## src/rtl/hazard_redirect_ctrl.sv

```systemverilog
// Pipeline hazard and redirect control: resolves E-stage control transfers into a
// fetch redirect plus flush window, detects E->D load-use hazards for a one-cycle
// stall, and keeps saturating perf counters and a sticky misalign flag.
module hazard_redirect_ctrl #(
    parameter int unsigned FLUSH_CYCLES = 1,
    parameter int unsigned CNT_W        = 32
) (
    input  logic             clk,
    input  logic             rst,
    input  logic             valid_d,
    input  logic [4:0]       rs1_d,
    input  logic [4:0]       rs2_d,
    input  logic             use_rs1_d,
    input  logic             use_rs2_d,
    input  logic             valid_e,
    input  logic [4:0]       rd_e,
    input  logic             load_e,
    input  logic             jal_e,
    input  logic             jalr_e,
    input  logic             branch_taken_e,
    input  logic [31:0]      alu_result_e,
    input  logic             cnt_clear,
    output logic             redirect_valid,
    output logic [31:0]      redirect_pc,
    output logic             stall_f,
    output logic             stall_d,
    output logic             flush_d,
    output logic             flush_e,
    output logic             misalign_err,
    output logic [CNT_W-1:0] cnt_redirect,
    output logic [CNT_W-1:0] cnt_stall
);

    typedef enum logic {StRun, StFlush} state_t;

    state_t           r_state;
    logic [2:0]       r_fcnt;
    logic [CNT_W-1:0] r_cnt_redirect;
    logic [CNT_W-1:0] r_cnt_stall;
    logic             r_misalign;

    logic             w_run;
    logic             w_xfer;
    logic             w_take;
    logic             w_lu;
    logic             w_stall;
    logic             w_mis;
    logic [31:0]      w_target;

    // Transfer / hazard decode; FLUSH masks both, and a transfer masks the stall
    always_comb begin
        w_run    = (r_state == StRun);
        w_xfer   = valid_e & (jal_e | jalr_e | branch_taken_e);
        w_take   = w_run & w_xfer;
        w_lu     = valid_e & load_e & (rd_e != 5'd0) & valid_d &
                   ((use_rs1_d & (rs1_d == rd_e)) | (use_rs2_d & (rs2_d == rd_e)));
        w_stall  = w_run & ~w_xfer & w_lu;
        w_target = jalr_e ? {alu_result_e[31:1], 1'b0} : alu_result_e;
        // JALR drops bit 0, so only bit 1 can still misalign its target
        w_mis    = jalr_e ? alu_result_e[1] : (alu_result_e[1:0] != 2'b00);
    end

    // Zero-latency control outputs, forced low while reset is held
    always_comb begin
        redirect_valid = ~rst & w_take;
        redirect_pc    = redirect_valid ? w_target : 32'd0;
        stall_f        = ~rst & w_stall;
        stall_d        = ~rst & w_stall;
        flush_d        = ~rst & (w_take | ~w_run);
        flush_e        = ~rst & (w_take | ~w_run | w_stall);
        misalign_err   = r_misalign;
        cnt_redirect   = r_cnt_redirect;
        cnt_stall      = r_cnt_stall;
    end

    // Flush-window FSM, saturating counters and sticky misalign flag
    always_ff @(posedge clk or posedge rst) begin
        if (rst) begin
            r_state        <= StRun;
            r_fcnt         <= 3'd0;
            r_cnt_redirect <= '0;
            r_cnt_stall    <= '0;
            r_misalign     <= 1'b0;
        end else begin
            case (r_state)
                StRun: begin
                    if (w_xfer && (FLUSH_CYCLES > 1)) begin
                        r_state <= StFlush;
                        r_fcnt  <= 3'(FLUSH_CYCLES - 1);
                    end
                end
                StFlush: begin
                    if (r_fcnt == 3'd1) begin
                        r_state <= StRun;
                    end
                    r_fcnt <= r_fcnt - 3'd1;
                end
                default: begin
                    r_state <= StRun;
                    r_fcnt  <= 3'd0;
                end
            endcase

            // Clear beats any same-cycle increment or misalign set
            if (cnt_clear) begin
                r_cnt_redirect <= '0;
                r_cnt_stall    <= '0;
                r_misalign     <= 1'b0;
            end else begin
                if (w_take && !(&r_cnt_redirect)) begin
                    r_cnt_redirect <= r_cnt_redirect + CNT_W'(1);
                end
                if (w_stall && !(&r_cnt_stall)) begin
                    r_cnt_stall <= r_cnt_stall + CNT_W'(1);
                end
                if (w_take && w_mis) begin
                    r_misalign <= 1'b1;
                end
            end
        end
    end

endmodule

```

## config.mk

```make
export PLATFORM = ihp-sg13g2
export DESIGN_NAME = hazard_redirect_ctrl
export DESIGN_NICKNAME = d
export VERILOG_FILES = /design/src/rtl/hazard_redirect_ctrl.sv
export SDC_FILE = /design/constraint.sdc
export NUM_CORES = 1
export LEC_CHECK = 0
export BUFFER_PORTS_ARGS = -buffer_cell sg13g2_buf_2
export CAP_MARGIN = 20
export CORE_MARGIN = 25
export CORE_UTILIZATION = 40
export CTS_BUF_LIST = sg13g2_buf_16
export CTS_CLUSTER_DIAMETER = 200
export DETAILED_ROUTE_END_ITERATION = 16
export PLACE_DENSITY = 0.68
export RECOVER_POWER = 25
export SETUP_SLACK_MARGIN = 0.2
export SYNTH_ARGS = -nofsm -noshare
export SYNTH_HDL_FRONTEND = slang
export SYNTH_SLANG_ARGS = --single-unit
```

## constraint.sdc

```tcl
create_clock -name clk -period 1.55 [get_ports clk]
set_input_delay 0.155 -clock clk [delete_from_list [all_inputs] [get_ports clk]]
set_output_delay 0.155 -clock clk [all_outputs]
set_load 0.005 [all_outputs]
```

* Yosys cells after proc, flatten, opt, wreduce, memory -nomap -nowiden *
Index checks and enable logic that the tools add are counted.

word-level totals
  register bits = 69
  logic and storage cells = 56
  input port bits = 58

operators by class
  equal/unequal tests = 3
  $add $sub $neg = 3
  reductions and logical operators = 12
  mux-type cells = 11
  bitwise logic cells = 22

operator list
  kind                                                 number
  two-way mux 32 bit                                   5
  adder 32 x 1 -> 32 bit, second input constant        2
  AND reduction 32 bit                                 2
  AND 1 bit                                            14
  equality test 5 bit                                  2
  nonzero test 2 bit                                   4
  two-way mux 1 bit                                    6
  bitwise OR 1 bit                                     5
  nonzero test 5 bit                                   1
  equality test 3 x 1 -> 1 bit, second input constant  1
  logical AND 1 bit                                    3
  NOT 1 bit                                            3
  subtractor 3 x 1 -> 3 bit, second input constant     1
  logical NOT 1 bit                                    2

* Logic depth before layout (Yosys ltp) *
Gate-level depths: netlist of the first run.

  depth in word-level cells = 9
  depth in mapped cells = 9
  mapped depth without buffers = 6

* Worst setup path before layout of the first run *
No wires, ideal clock.

  kind = register to register
  start = register r_cnt_stall[1] (netlist: cnt_stall[1])
  end = register r_cnt_stall[14] (netlist: cnt_stall[14])
  stages on the path, launching flop included = 8
  setup slack = 0.195 ns
  arrival time = 1.233 ns
  clock period less this slack = 1.355 ns
  library setup time = 0.122 ns
  cell sequence = dfrbpq_1 -> and4_1 -> buf_8 -> nand4_1 -> or4_1 -> buf_4 -> nor3_1 -> mux2_1

on the way
  longest elaborated chain between the ends = 4
  elaborated cells on any way between the ends = 7

RTL lines
  item                                                            line  text
  from (decl)                                                     39    logic [CNT_W-1:0] r_cnt_stall;
  from (signal assigned)                                          114   r_cnt_stall <= r_cnt_stall + CNT_W'(1);
  branches (longest 4 deep; another with adder 32 x 1 -> 32 bit)  --

Several ways; the timed one is not identified. The select of a mux whose other input is x is not followed.
A chain may end at the register's enable or synchronous reset.

* Worst setup path after layout of the first run *
  start = register r_cnt_stall[12] (netlist: cnt_stall[12])
  end = register r_cnt_stall[24] (netlist: cnt_stall[24])

The elaborated chain is that of the path after synthesis.

==> results of run 1 <==
## worst max-delay path, stage by stage (launching register included)
cell and delay [ps]:
dfrbpq_1 180, and4_1 200, and3_1 140, nand4_1 140, nand2b_2 220, buf_1 110
nor4_2 120, mux2_1 200
## power by group through the flow
stage               combinational (mW)  sequential [mW]  clock [mW]
global placement                 0.208             2.44           0
finish                           0.232             2.42        2.25
CTS                              0.221             2.42        2.28
floorplan                       0.0869             2.44           0
global route                     0.251             2.42        2.34
detailed placement               0.216             2.44           0
## through the flow
step	hold WS, ps	cells	cell area (sq um)	worst slack (ps)
after floorplan	256	460	7470	207
after global routing	221	766	10900	62.1
after detailed placement	276	671	9240	25.9
after global placement	269	670	9230	70.0
final	216	766	10900	136
after CTS	215	730	10400	165
## layout make-up
cell class                      count  area (sq um)
Inverter                           20           109
Timing Repair Buffer              304          2670
Multi-Input combinational cell    345          3890
Clock buffer                       17           771
Fill cell                         931          7070
Clock inverter                     11          59.9
Sequential cell                    69          3410
## cells by family (layout without fill, tap and decap cells)
kind of cell	after synthesis	after routing	synth area share, %
and+or+nand+nor	254	254	33.3
DFF	69	69	45.2
buffers and inverters	46	352	4.91
xor gates and xnor gates	42	42	8.16
AOI/OAI and AO/OA	32	32	4.22
muxes	17	17	4.13
## final timing paths
check	from	end	slack, ps	cells after the start
worst min-delay path	alu_result_e[1]	misalign_err$_DFFE_PP0P_	220	3
worst max-delay path	cnt_stall[12]$_DFFE_PP0P_	cnt_stall[24]$_DFFE_PP0P_	140	7
worst min register to register	r_fcnt[0]$_DFFE_PP0P_	r_fcnt[0]$_DFFE_PP0P_	290	1
worst max register to register	cnt_stall[12]$_DFFE_PP0P_	cnt_stall[24]$_DFFE_PP0P_	140	7
max in group asynchronous	rst	cnt_stall[23]$_DFFE_PP0P_	640	4
min in group asynchronous	rst	cnt_redirect[4]$_DFFE_PP0P_	380	2
## registers in the layout (all words and copies together), names as in the netlist
name / count
r_fcnt: 3
cnt_redirect: 32
misalign_err: 1
r_state: 1
cnt_stall: 32
## cells in the final DEF (no fill, tap or decap), types with 18 or more instances in the layout
| master | instances |
|---|---|
| buf_2 | 163 |
| buf_1 | 127 |
| nor2_1 | 57 |
| dfrbpq_1 | 55 |
| and2_1 | 39 |
| inv_1 | 31 |
| xor2_1 | 24 |
| nand4_1 | 23 |
| nand3_1 | 20 |
| xnor2_1 | 18 |
## per-layer routing
layer | GRT usage, % | up-vias | share of wire (%)
Metal5 | 0 | - | 0
Metal4 | 0.182 | 0 | 3.5
Metal3 | 10.1 | 121 | 36
Metal2 | 22.3 | 2029 | 61
Metal1 | - | 2245 | -
## what timing repair did
action / in CTS / in global routing
cloned: 0 / 0
pin swaps: 24 / 45
setup buffers: 31 / 35
endpoints found under the setup margin: 58 / 76
resized for setup: 28 / 59
==> results.py, run 1 <==
metrics = {
    "drt": {
        "drt-initial-drc-count": 255,
        "dr.pass1.iters": 4,
        "wirelength_metal2_mm": 13.0,
        "drc": 0,
        "vias": 4395,
        "wl_metal4_um": 756,
        "final_antenna_net_count": 0,
        "wire_per_inst_um": 27.9,
        "vias_per_cell": 5.74,
        "metal3_length_mm": 7.62,
        "drt-total-wl_mm": 21.4,
    },
    "worst_setup_path": {
        "cp.arrival_ps": 1500,
        "path_max_fanout": 5,
        "worstPathRequired_ps": 1640,
        "criticalPathCategory": "reg2reg",
        "end_kind": "register",
        "worstSetupStartpointType": "register",
    },
    "synthesis": {
        "synth.top_cells.by_area": "dfrbpq_1 (45%), nor2_1 (5.7%), and2_1 (4.7%), xor2_1 (4.7%), mux2_1 (4.1%)",
        "yosys-top-cells-count": "dfrbpq_1 (69), nor2_1 (59), and2_1 (39)",
        "seq_area_frac_synth_pct": 45.2,
        "syn_area_sq_mm": 0.00747,
        "avgSynthCellArea_sq_um": 16.2,
        "ys_warn_count": 1,
        "synth.top_cell.area_share_pct": 45.2,
        "yosysMostFrequentCell": "dfrbpq_1",
        "synth_seq_cells": 69,
        "syn_nets": 518,
        "synthFlopType": "dfrbpq_1",
        "synth_largest_area_cell": "dfrbpq_1",
        "synthDistinctLibCells": 34,
        "synth_cells": 460,
    },
    "floorplan": {
        "taps": 0,
        "dieArea_sq_mm": 0.0348,
        "die_width_um": 187,
        "rows": 35,
        "ios": 160,
        "initial_core_util_pct": 41.6,
        "dieHeight_um": 187,
        "core-area_sq_mm": 0.0180,
    },
    "sta": {
        "worstMarginPinSlew_ps": 297,
        "slew-limit-headroom_pct": 88.1,
        "fin_crit_sh_pct": 91.3,
        "setup_viol": 0,
        "final-max-slew-violation-count": 0,
        "fmax_mhz": 707,
        "setup_tns_ps": 0,
        "drv_fanout": 1,
        "period_needed_ps": 1410,
        "clock_skew_ps": 10.7,
        "finalHoldViolCount": 0,
        "rsz0062_at_grt": "yes",
    },
    "global_route": {
        "grt_max_degree": 17,
        "grt_pass1_wl_mm": 30.3,
        "grt_pass1_vias": 4173,
        "grt.total_usage_pct": 7.79,
        "grt-ovfl-total": 0,
        "antenna_found_initial": 0,
    },
    "clocking": {
        "clkSinkCount": 69,
        "hold_buffers": 0,
        "h-tree-depth": 4,
        "cts-root-buf": "buf_16",
        "clk_path_buf_depth": 2,
        "cts_buffers": 17,
        "worstSkewPairLatency_ps": 220,
        "clk_pin_slew_worst_paths_ps": 20,
        "tritoncts": "done",
    },
    "layout": {
        "drive_gt1_share_pct": 32.4,
        "diodes": 0,
        "post-route-util_pct": 60.7,
        "area_growth_pct": 45.9,
        "nNetsFinal": 815,
    },
    "pwr": {
        "power.density_mw_per_mm2": 450,
        "power_leakage_nw": 519,
        "p_clk_share_pct": 45.9,
        "p_sw_share_pct": 15.9,
        "fin_total_pwr_mw": 4.91,
        "seqPwrFrac_pct": 49.4,
        "p_int_mw": 4.13,
        "power_frac_comb_pct": 4.7,
        "switching_power_mw": 0.779,
        "max-vdd-ir-drop_v": 0.00934,
    },
    "hold_path": {
        "hp-class": "in2reg",
    },
    "run_status": {
        "status": "complete, but fails checks",
        "violations": "max-fanout violations",
    },
    "placement": {
        "dp_hpwl_mm": 16.3,
        "port_buffers": 159,
        "place_congestion": 0.506,
    },
    "run": {
        "drv_cap": 0,
    },
}
Power figures use the tool's default switching activity.
==> inputs of run 2 (changes only) <==
--- a/config.mk
+++ b/config.mk
@@ -12,7 +12,7 @@
 export CTS_BUF_LIST = sg13g2_buf_16
 export CTS_CLUSTER_DIAMETER = 200
 export DETAILED_ROUTE_END_ITERATION = 16
-export PLACE_DENSITY = 0.68
+export PLACE_DENSITY = 0.69
 export RECOVER_POWER = 25
 export SETUP_SLACK_MARGIN = 0.2
 export SYNTH_ARGS = -nofsm -noshare
==> run 2 against run 1 <==
  * The flow still finishes with violations (max-fanout violations)
  * Wire length is 0.99% lower
  * Non-clock buffer count is 12 lower
  * Largest power group unchanged
  * Power is 0.12% lower
  * Fmax hardly changed
  * Register-to-register slack hardly changed
  * Flip-flop and latch count stayed put
  * Worst setup slack hardly changed
  * Global-route usage is 0.13 points higher
  * Final cell count is 1.6% lower
  * Sequential share of layout area is 0.22 points lower
==> results.py, run 2 (synthesis results as in run 1) <==
metrics = {
    "run_status": {
        "status": "complete, but fails checks",
        "violations": "max-fanout violations",
    },
    "worst_setup_path": {
        "worstSetupStartpointType": "register",
        "criticalPathCategory": "reg2reg",
        "crit_path_max_incr_delay_ps": 220,
        "reg2reg_slack_ps": 140,
        "path_max_fanout": 5,
        "crit_chain": "and4_2 -> nand4_1 -> buf_2 -> nor4_2 -> buf_4 -> buf_8 -> nor4_2 -> xnor2_1 -> nor2_1",
        "timing.critical_path.mode_cell": "nor4_2",
        "timing.rr.end": "cnt_stall[1]$_DFFE_PP0P_",
        "regToRegStartpoint": "cnt_stall[27]$_DFFE_PP0P_",
        "slowest_stage": "dfrbpq_1",
        "ff2ff_path_depth": 9,
        "end_kind": "register",
        "worstPathRequired_ps": 1630,
        "cp.arrival_ps": 1500,
    },
    "sta": {
        "final-max-slew-violation-count": 0,
        "rsz0062_at_grt": "yes",
        "finalHoldViolCount": 0,
        "period_needed_ps": 1410,
        "fmax_mhz": 707,
        "setup_tns_ps": 0,
        "fin_ws_ps": 136,
        "setup_viol": 0,
        "worstMarginPinSlew_ps": 333,
        "fin_crit_sh_pct": 91.2,
        "drv_fanout": 1,
        "slew-limit-headroom_pct": 86.7,
        "hold_ws_ps": 205,
        "clock_skew_ps": 6.74,
    },
    "clocking": {
        "clkSinkCount": 69,
        "cts_buffers": 17,
        "clk_pin_slew_worst_paths_ps": 20,
        "hold_buffers": 0,
        "cts-root-buf": "buf_16",
        "tritoncts": "done",
        "h-tree-depth": 4,
        "worstSkewPairLatency_ps": 210,
        "clk_path_buf_depth": 2,
    },
    "global_route": {
        "grt_max_degree": 17,
        "grt_pass1_wl_mm": 30.5,
        "grt_pass1_vias": 4179,
        "antenna_found_initial": 0,
        "grt-ovfl-total": 0,
        "grt.total_usage_pct": 7.92,
    },
    "layout": {
        "fin_area_sq_mm": 0.0110,
        "drive_gt1_share_pct": 34.4,
        "diodes": 0,
        "final_cell_mix": "buf_2 (161), buf_1 (112), dfrbpq_1 (59)",
        "area_growth_pct": 46.6,
        "layout_commonest_cell": "buf_2",
        "nNetsFinal": 803,
    },
    "hold_path": {
        "hp-class": "in2reg",
        "min_path_cells": 3,
        "worstHoldEndpoint": "misalign_err$_DFFE_PP0P_",
        "min_from": "alu_result_e[1]",
    },
    "drt": {
        "vias": 4339,
        "wire_per_inst_um": 28.1,
        "vias_per_cell": 5.75,
        "drc": 0,
        "dr.pass1.iters": 4,
        "drt-total-wl_mm": 21.2,
        "final_antenna_net_count": 0,
        "drt-initial-drc-count": 248,
    },
    "placement": {
        "port_buffers": 159,
        "place_congestion": 0.513,
        "placed_cell_area_sq_mm": 0.00915,
        "dp_hpwl_mm": 16.1,
        "pre_cts_slack_ps": -18.9,
    },
    "run": {
        "drv_cap": 0,
    },
    "floorplan": {
        "dieArea_sq_mm": 0.0348,
        "taps": 0,
        "ios": 160,
        "core-area_sq_mm": 0.0180,
        "die_width_um": 187,
        "rows": 35,
        "dieHeight_um": 187,
        "initial_core_util_pct": 41.6,
    },
    "pwr": {
        "max-vdd-ir-drop_v": 0.0189,
        "fin_total_pwr_mw": 4.91,
        "power_leakage_nw": 519,
        "power.density_mw_per_mm2": 448,
    },
}
==> run 2: cell count changes in the layout (fill, tap and decap cells not counted), moves of 2 or more <==
cell,delta
a21oi_1,-2
a21oi_2,+2
buf_1,-15
buf_2,-2
buf_4,-2
buf_8,+7
dfrbpq_1,+4
dfrbpq_2,-4
nor2_1,-3
nor2_2,+3
nor3_1,-3
nor3_2,+3
==> run 2: how the worst max path moves through the flow <==
stage,startpoint,to,slack [ps],cells past startpoint
2_1_floorplan,cnt_stall[10]$_DFFE_PP0P_,cnt_stall[23]$_DFFE_PP0P_,210,7
3_3_place_gp,rd_e[4],cnt_stall[17]$_DFFE_PP0P_,20,8
3_5_place_dp,rd_e[0],cnt_stall[30]$_DFFE_PP0P_,-20,8
4_1_cts,r_state$_DFF_PP0_,flush_e,190,7
5_1_grt,cnt_stall[27]$_DFFE_PP0P_,cnt_stall[1]$_DFFE_PP0P_,60,9
6_report,cnt_stall[27]$_DFFE_PP0P_,cnt_stall[1]$_DFFE_PP0P_,140,9
==> run 2: what timing repair did <==
item,in CTS,in global routing
cloned,0,0
setup buffers,40,25
setup endpoints to repair,69,95
resized for setup,39,62
pin swaps,28,42
==> run 2: layer usage <==
layer | vias to the layer above | routed length (um) | part of all wire [%] | track usage [%]
Metal1 | 2228 | - | - | -
Metal2 | 1984 | 12800 | 60 | 22.2
Metal3 | 127 | 7660 | 36 | 10.7
Metal4 | 0 | 698 | 3.3 | 0.169
Metal5 | - | 0 | 0 | 0
==> run 2: cell type report <==
type	count	area (sq um)
fillers	939	7010
multi-input cells	345	3940
flip-flops and latches	69	3400
repair buffers	292	2680
clock buffers	17	771
inverters	20	109
clock inverters	11	59.9
==> run 2: through the flow <==
stage | utilization, % | std cells
floorplan | - | 460
global placement | 50.9 | 661
detailed placement | 50.9 | 661
CTS | 58.2 | 729
global route | 61.0 | 754
finish | 61.0 | 754
==> run 2: worst max-delay path, delay by kind of cell, from the launching register on <==
kind                   cells  cell delay [ps]
XOR/XNOR                   1              100
buffers and inverters      3              370
AND/OR/NAND/NOR            5              570
flip-flops                 1              220
==> run 2: power by group <==
| group | switching, mW | internal, mW |
|---|---|---|
| logic | 0.118 | 0.110 |
| registers | 0.00369 | 2.42 |
| clock network | 0.653 | 1.60 |
| total | 0.775 | 4.13 |
==> inputs of run 3 (changes only) <==
--- a/config.mk
+++ b/config.mk
@@ -8,12 +8,11 @@
 export BUFFER_PORTS_ARGS = -buffer_cell sg13g2_buf_2
 export CAP_MARGIN = 20
 export CORE_MARGIN = 25
-export CORE_UTILIZATION = 40
+export CORE_UTILIZATION = 47
 export CTS_BUF_LIST = sg13g2_buf_16
 export CTS_CLUSTER_DIAMETER = 200
 export DETAILED_ROUTE_END_ITERATION = 16
-export PLACE_DENSITY = 0.69
-export RECOVER_POWER = 25
+export PLACE_DENSITY = 0.8
 export SETUP_SLACK_MARGIN = 0.2
 export SYNTH_ARGS = -nofsm -noshare
 export SYNTH_HDL_FRONTEND = slang
==> run 3 against run 2 <==
  * The run still ends with max-fanout violations unresolved
  * Register-to-register slack worse by 20 ps
  * Via count up 3.2%
  * Sequential share of layout area is 0.76 points higher
  * Final cell count is 0.53% lower
  * Wire length is 0.58% lower
  * Combinational power down 5%
  * Clock skew rose by 5.6 ps
  * Critical path type unchanged
  * Largest power group unchanged
==> results.py, run 3 (synthesis results as in run 1) <==
metrics = {
    "placement": {
        "dpl.cell_count": 659,
        "port_buffers": 159,
        "dp_hpwl_mm": 15.7,
        "place_congestion": 0.578,
        "pre_cts_slack_ps": 18.5,
        "placed_cell_area_sq_mm": 0.00916,
    },
    "clocking": {
        "clk_path_buf_depth": 2,
        "clkSinkCount": 69,
        "worstSkewPairLatency_ps": 220,
        "cts-root-buf": "buf_16",
        "clk_pin_slew_worst_paths_ps": 20,
        "h-tree-depth": 4,
        "hold_buffers": 0,
        "cts_buffers": 17,
        "tritoncts": "done",
    },
    "sta": {
        "worstMarginPinSlew_ps": 317,
        "period_needed_ps": 1440,
        "drv_fanout": 1,
        "setup_viol": 0,
        "slew-limit-headroom_pct": 87.3,
        "fin_ws_ps": 115,
        "fmax_mhz": 697,
        "final-max-slew-violation-count": 0,
        "clock_skew_ps": 12.3,
        "fin_crit_sh_pct": 92.6,
        "rsz0062_at_grt": "yes",
        "finalHoldViolCount": 0,
        "setup_tns_ps": 0,
    },
    "global_route": {
        "antenna_found_initial": 0,
        "grt_max_degree": 17,
        "grt-ovfl-total": 0,
        "grt_pass1_wl_mm": 30.2,
        "grt_pass1_vias": 4171,
        "grt.total_usage_pct": 8.64,
    },
    "drt": {
        "wire_per_inst_um": 28.0,
        "drt-initial-drc-count": 295,
        "wl_metal4_um": 908,
        "dr.pass1.iters": 4,
        "final_antenna_net_count": 0,
        "drc": 0,
        "metal3_length_mm": 8.16,
        "drt-total-wl_mm": 21.0,
        "vias": 4476,
        "wirelength_metal2_mm": 12.0,
        "vias_per_cell": 5.97,
        "routed.top_layer": "Metal5",
    },
    "floorplan": {
        "die_width_um": 176,
        "dieHeight_um": 176,
        "rows": 32,
        "dieArea_sq_mm": 0.0310,
        "initial_core_util_pct": 49.3,
        "core-area_sq_mm": 0.0152,
        "taps": 0,
        "ios": 160,
    },
    "pwr": {
        "power_leakage_nw": 363,
        "max-vdd-ir-drop_v": 0.00901,
        "power.density_mw_per_mm2": 455,
    },
    "layout": {
        "fin_area_sq_mm": 0.0107,
        "layout_commonest_cell": "buf_2",
        "drive_gt1_share_pct": 35.1,
        "final_cell_mix": "buf_2 (177), buf_1 (103), nor2_1 (56)",
        "post-route-util_pct": 70.9,
        "diodes": 0,
        "instances_no_fill": 750,
        "nNetsFinal": 799,
        "area_growth_pct": 43.8,
        "fillers": 668,
    },
    "worst_setup_path": {
        "path_max_fanout": 3,
        "cp.arrival_ps": 1520,
        "worstSetupStartpointType": "register",
        "slowest_stage": "and4_2",
        "criticalPathCategory": "reg2reg",
        "reg2reg_slack_ps": 110,
        "crit_chain": "and4_2 -> nand4_1 -> buf_1 -> buf_2 -> nor3_2 -> or4_1 -> buf_2 -> nor3_2 -> mux2_1",
        "worstPathRequired_ps": 1640,
        "crit_path_max_incr_delay_ps": 220,
        "end_kind": "register",
    },
    "run_status": {
        "status": "complete, but fails checks",
        "violations": "max-fanout violations",
    },
    "run": {
        "drv_cap": 0,
    },
    "hold_path": {
        "hp-class": "in2reg",
    },
}
[run 3: final cells by class]
class                           count  area, sq um  area share [%]
Clock buffer                       17          771            7.18
Multi-Input combinational cell    345         3870            36.1
Clock inverter                     11         59.9           0.557
Sequential cell                    69         3410            31.8
Timing Repair Buffer              288         2510            23.4
Inverter                           20          111            1.03
[run 3: critical path: cells and delay by family (launching register included)]
family	cells	cell delay [ps]
flops	1	190
simple gates	5	670
buf+inv	3	310
mux	1	130
[run 3: metal layers]
layer   vias up  track usage [%]
Metal1     2212                -
Metal2     2093             24.0
Metal3      169             11.9
Metal4        2                0
Metal5        -                0
[run 3: final timing paths]
path,start,to,cells past startpoint
hold / removal,cnt_clear,cnt_redirect[25]$_DFFE_PP0P_,3
max in group asynchronous,rst,cnt_stall[14]$_DFFE_PP0P_,4
min in group asynchronous,rst,cnt_redirect[31]$_DFFE_PP0P_,3
setup / recovery,cnt_stall[19]$_DFFE_PP0P_,cnt_stall[14]$_DFFE_PP0P_,9
hold reg to reg,r_fcnt[2]$_DFFE_PP0P_,r_fcnt[2]$_DFFE_PP0P_,1
setup reg to reg,cnt_stall[19]$_DFFE_PP0P_,cnt_stall[14]$_DFFE_PP0P_,9
[run 3: metrics by stage]
step | hold WS (ps) | total power [mW]
2_1_floorplan | 256 | 2.53
3_3_place_gp | 266 | 2.65
3_5_place_dp | 272 | 2.65
4_1_cts | 195 | 4.90
5_1_grt | 181 | 5.01
6_report | 204 | 4.89
[run 3: power breakdown]
group          internal (mW)  switching, mW
combinational          0.103          0.114
clock                   1.60          0.647
sequential              2.42        0.00474
[run 3: what timing repair did]
item | CTS | global route
endpoints found under the setup margin | 65 | 70
hold endpoints to repair | 0 | 0
gates resized for setup | 32 | 38
cloned | 0 | 0
pin swaps | 25 | 32
setup buffers | 33 | 30
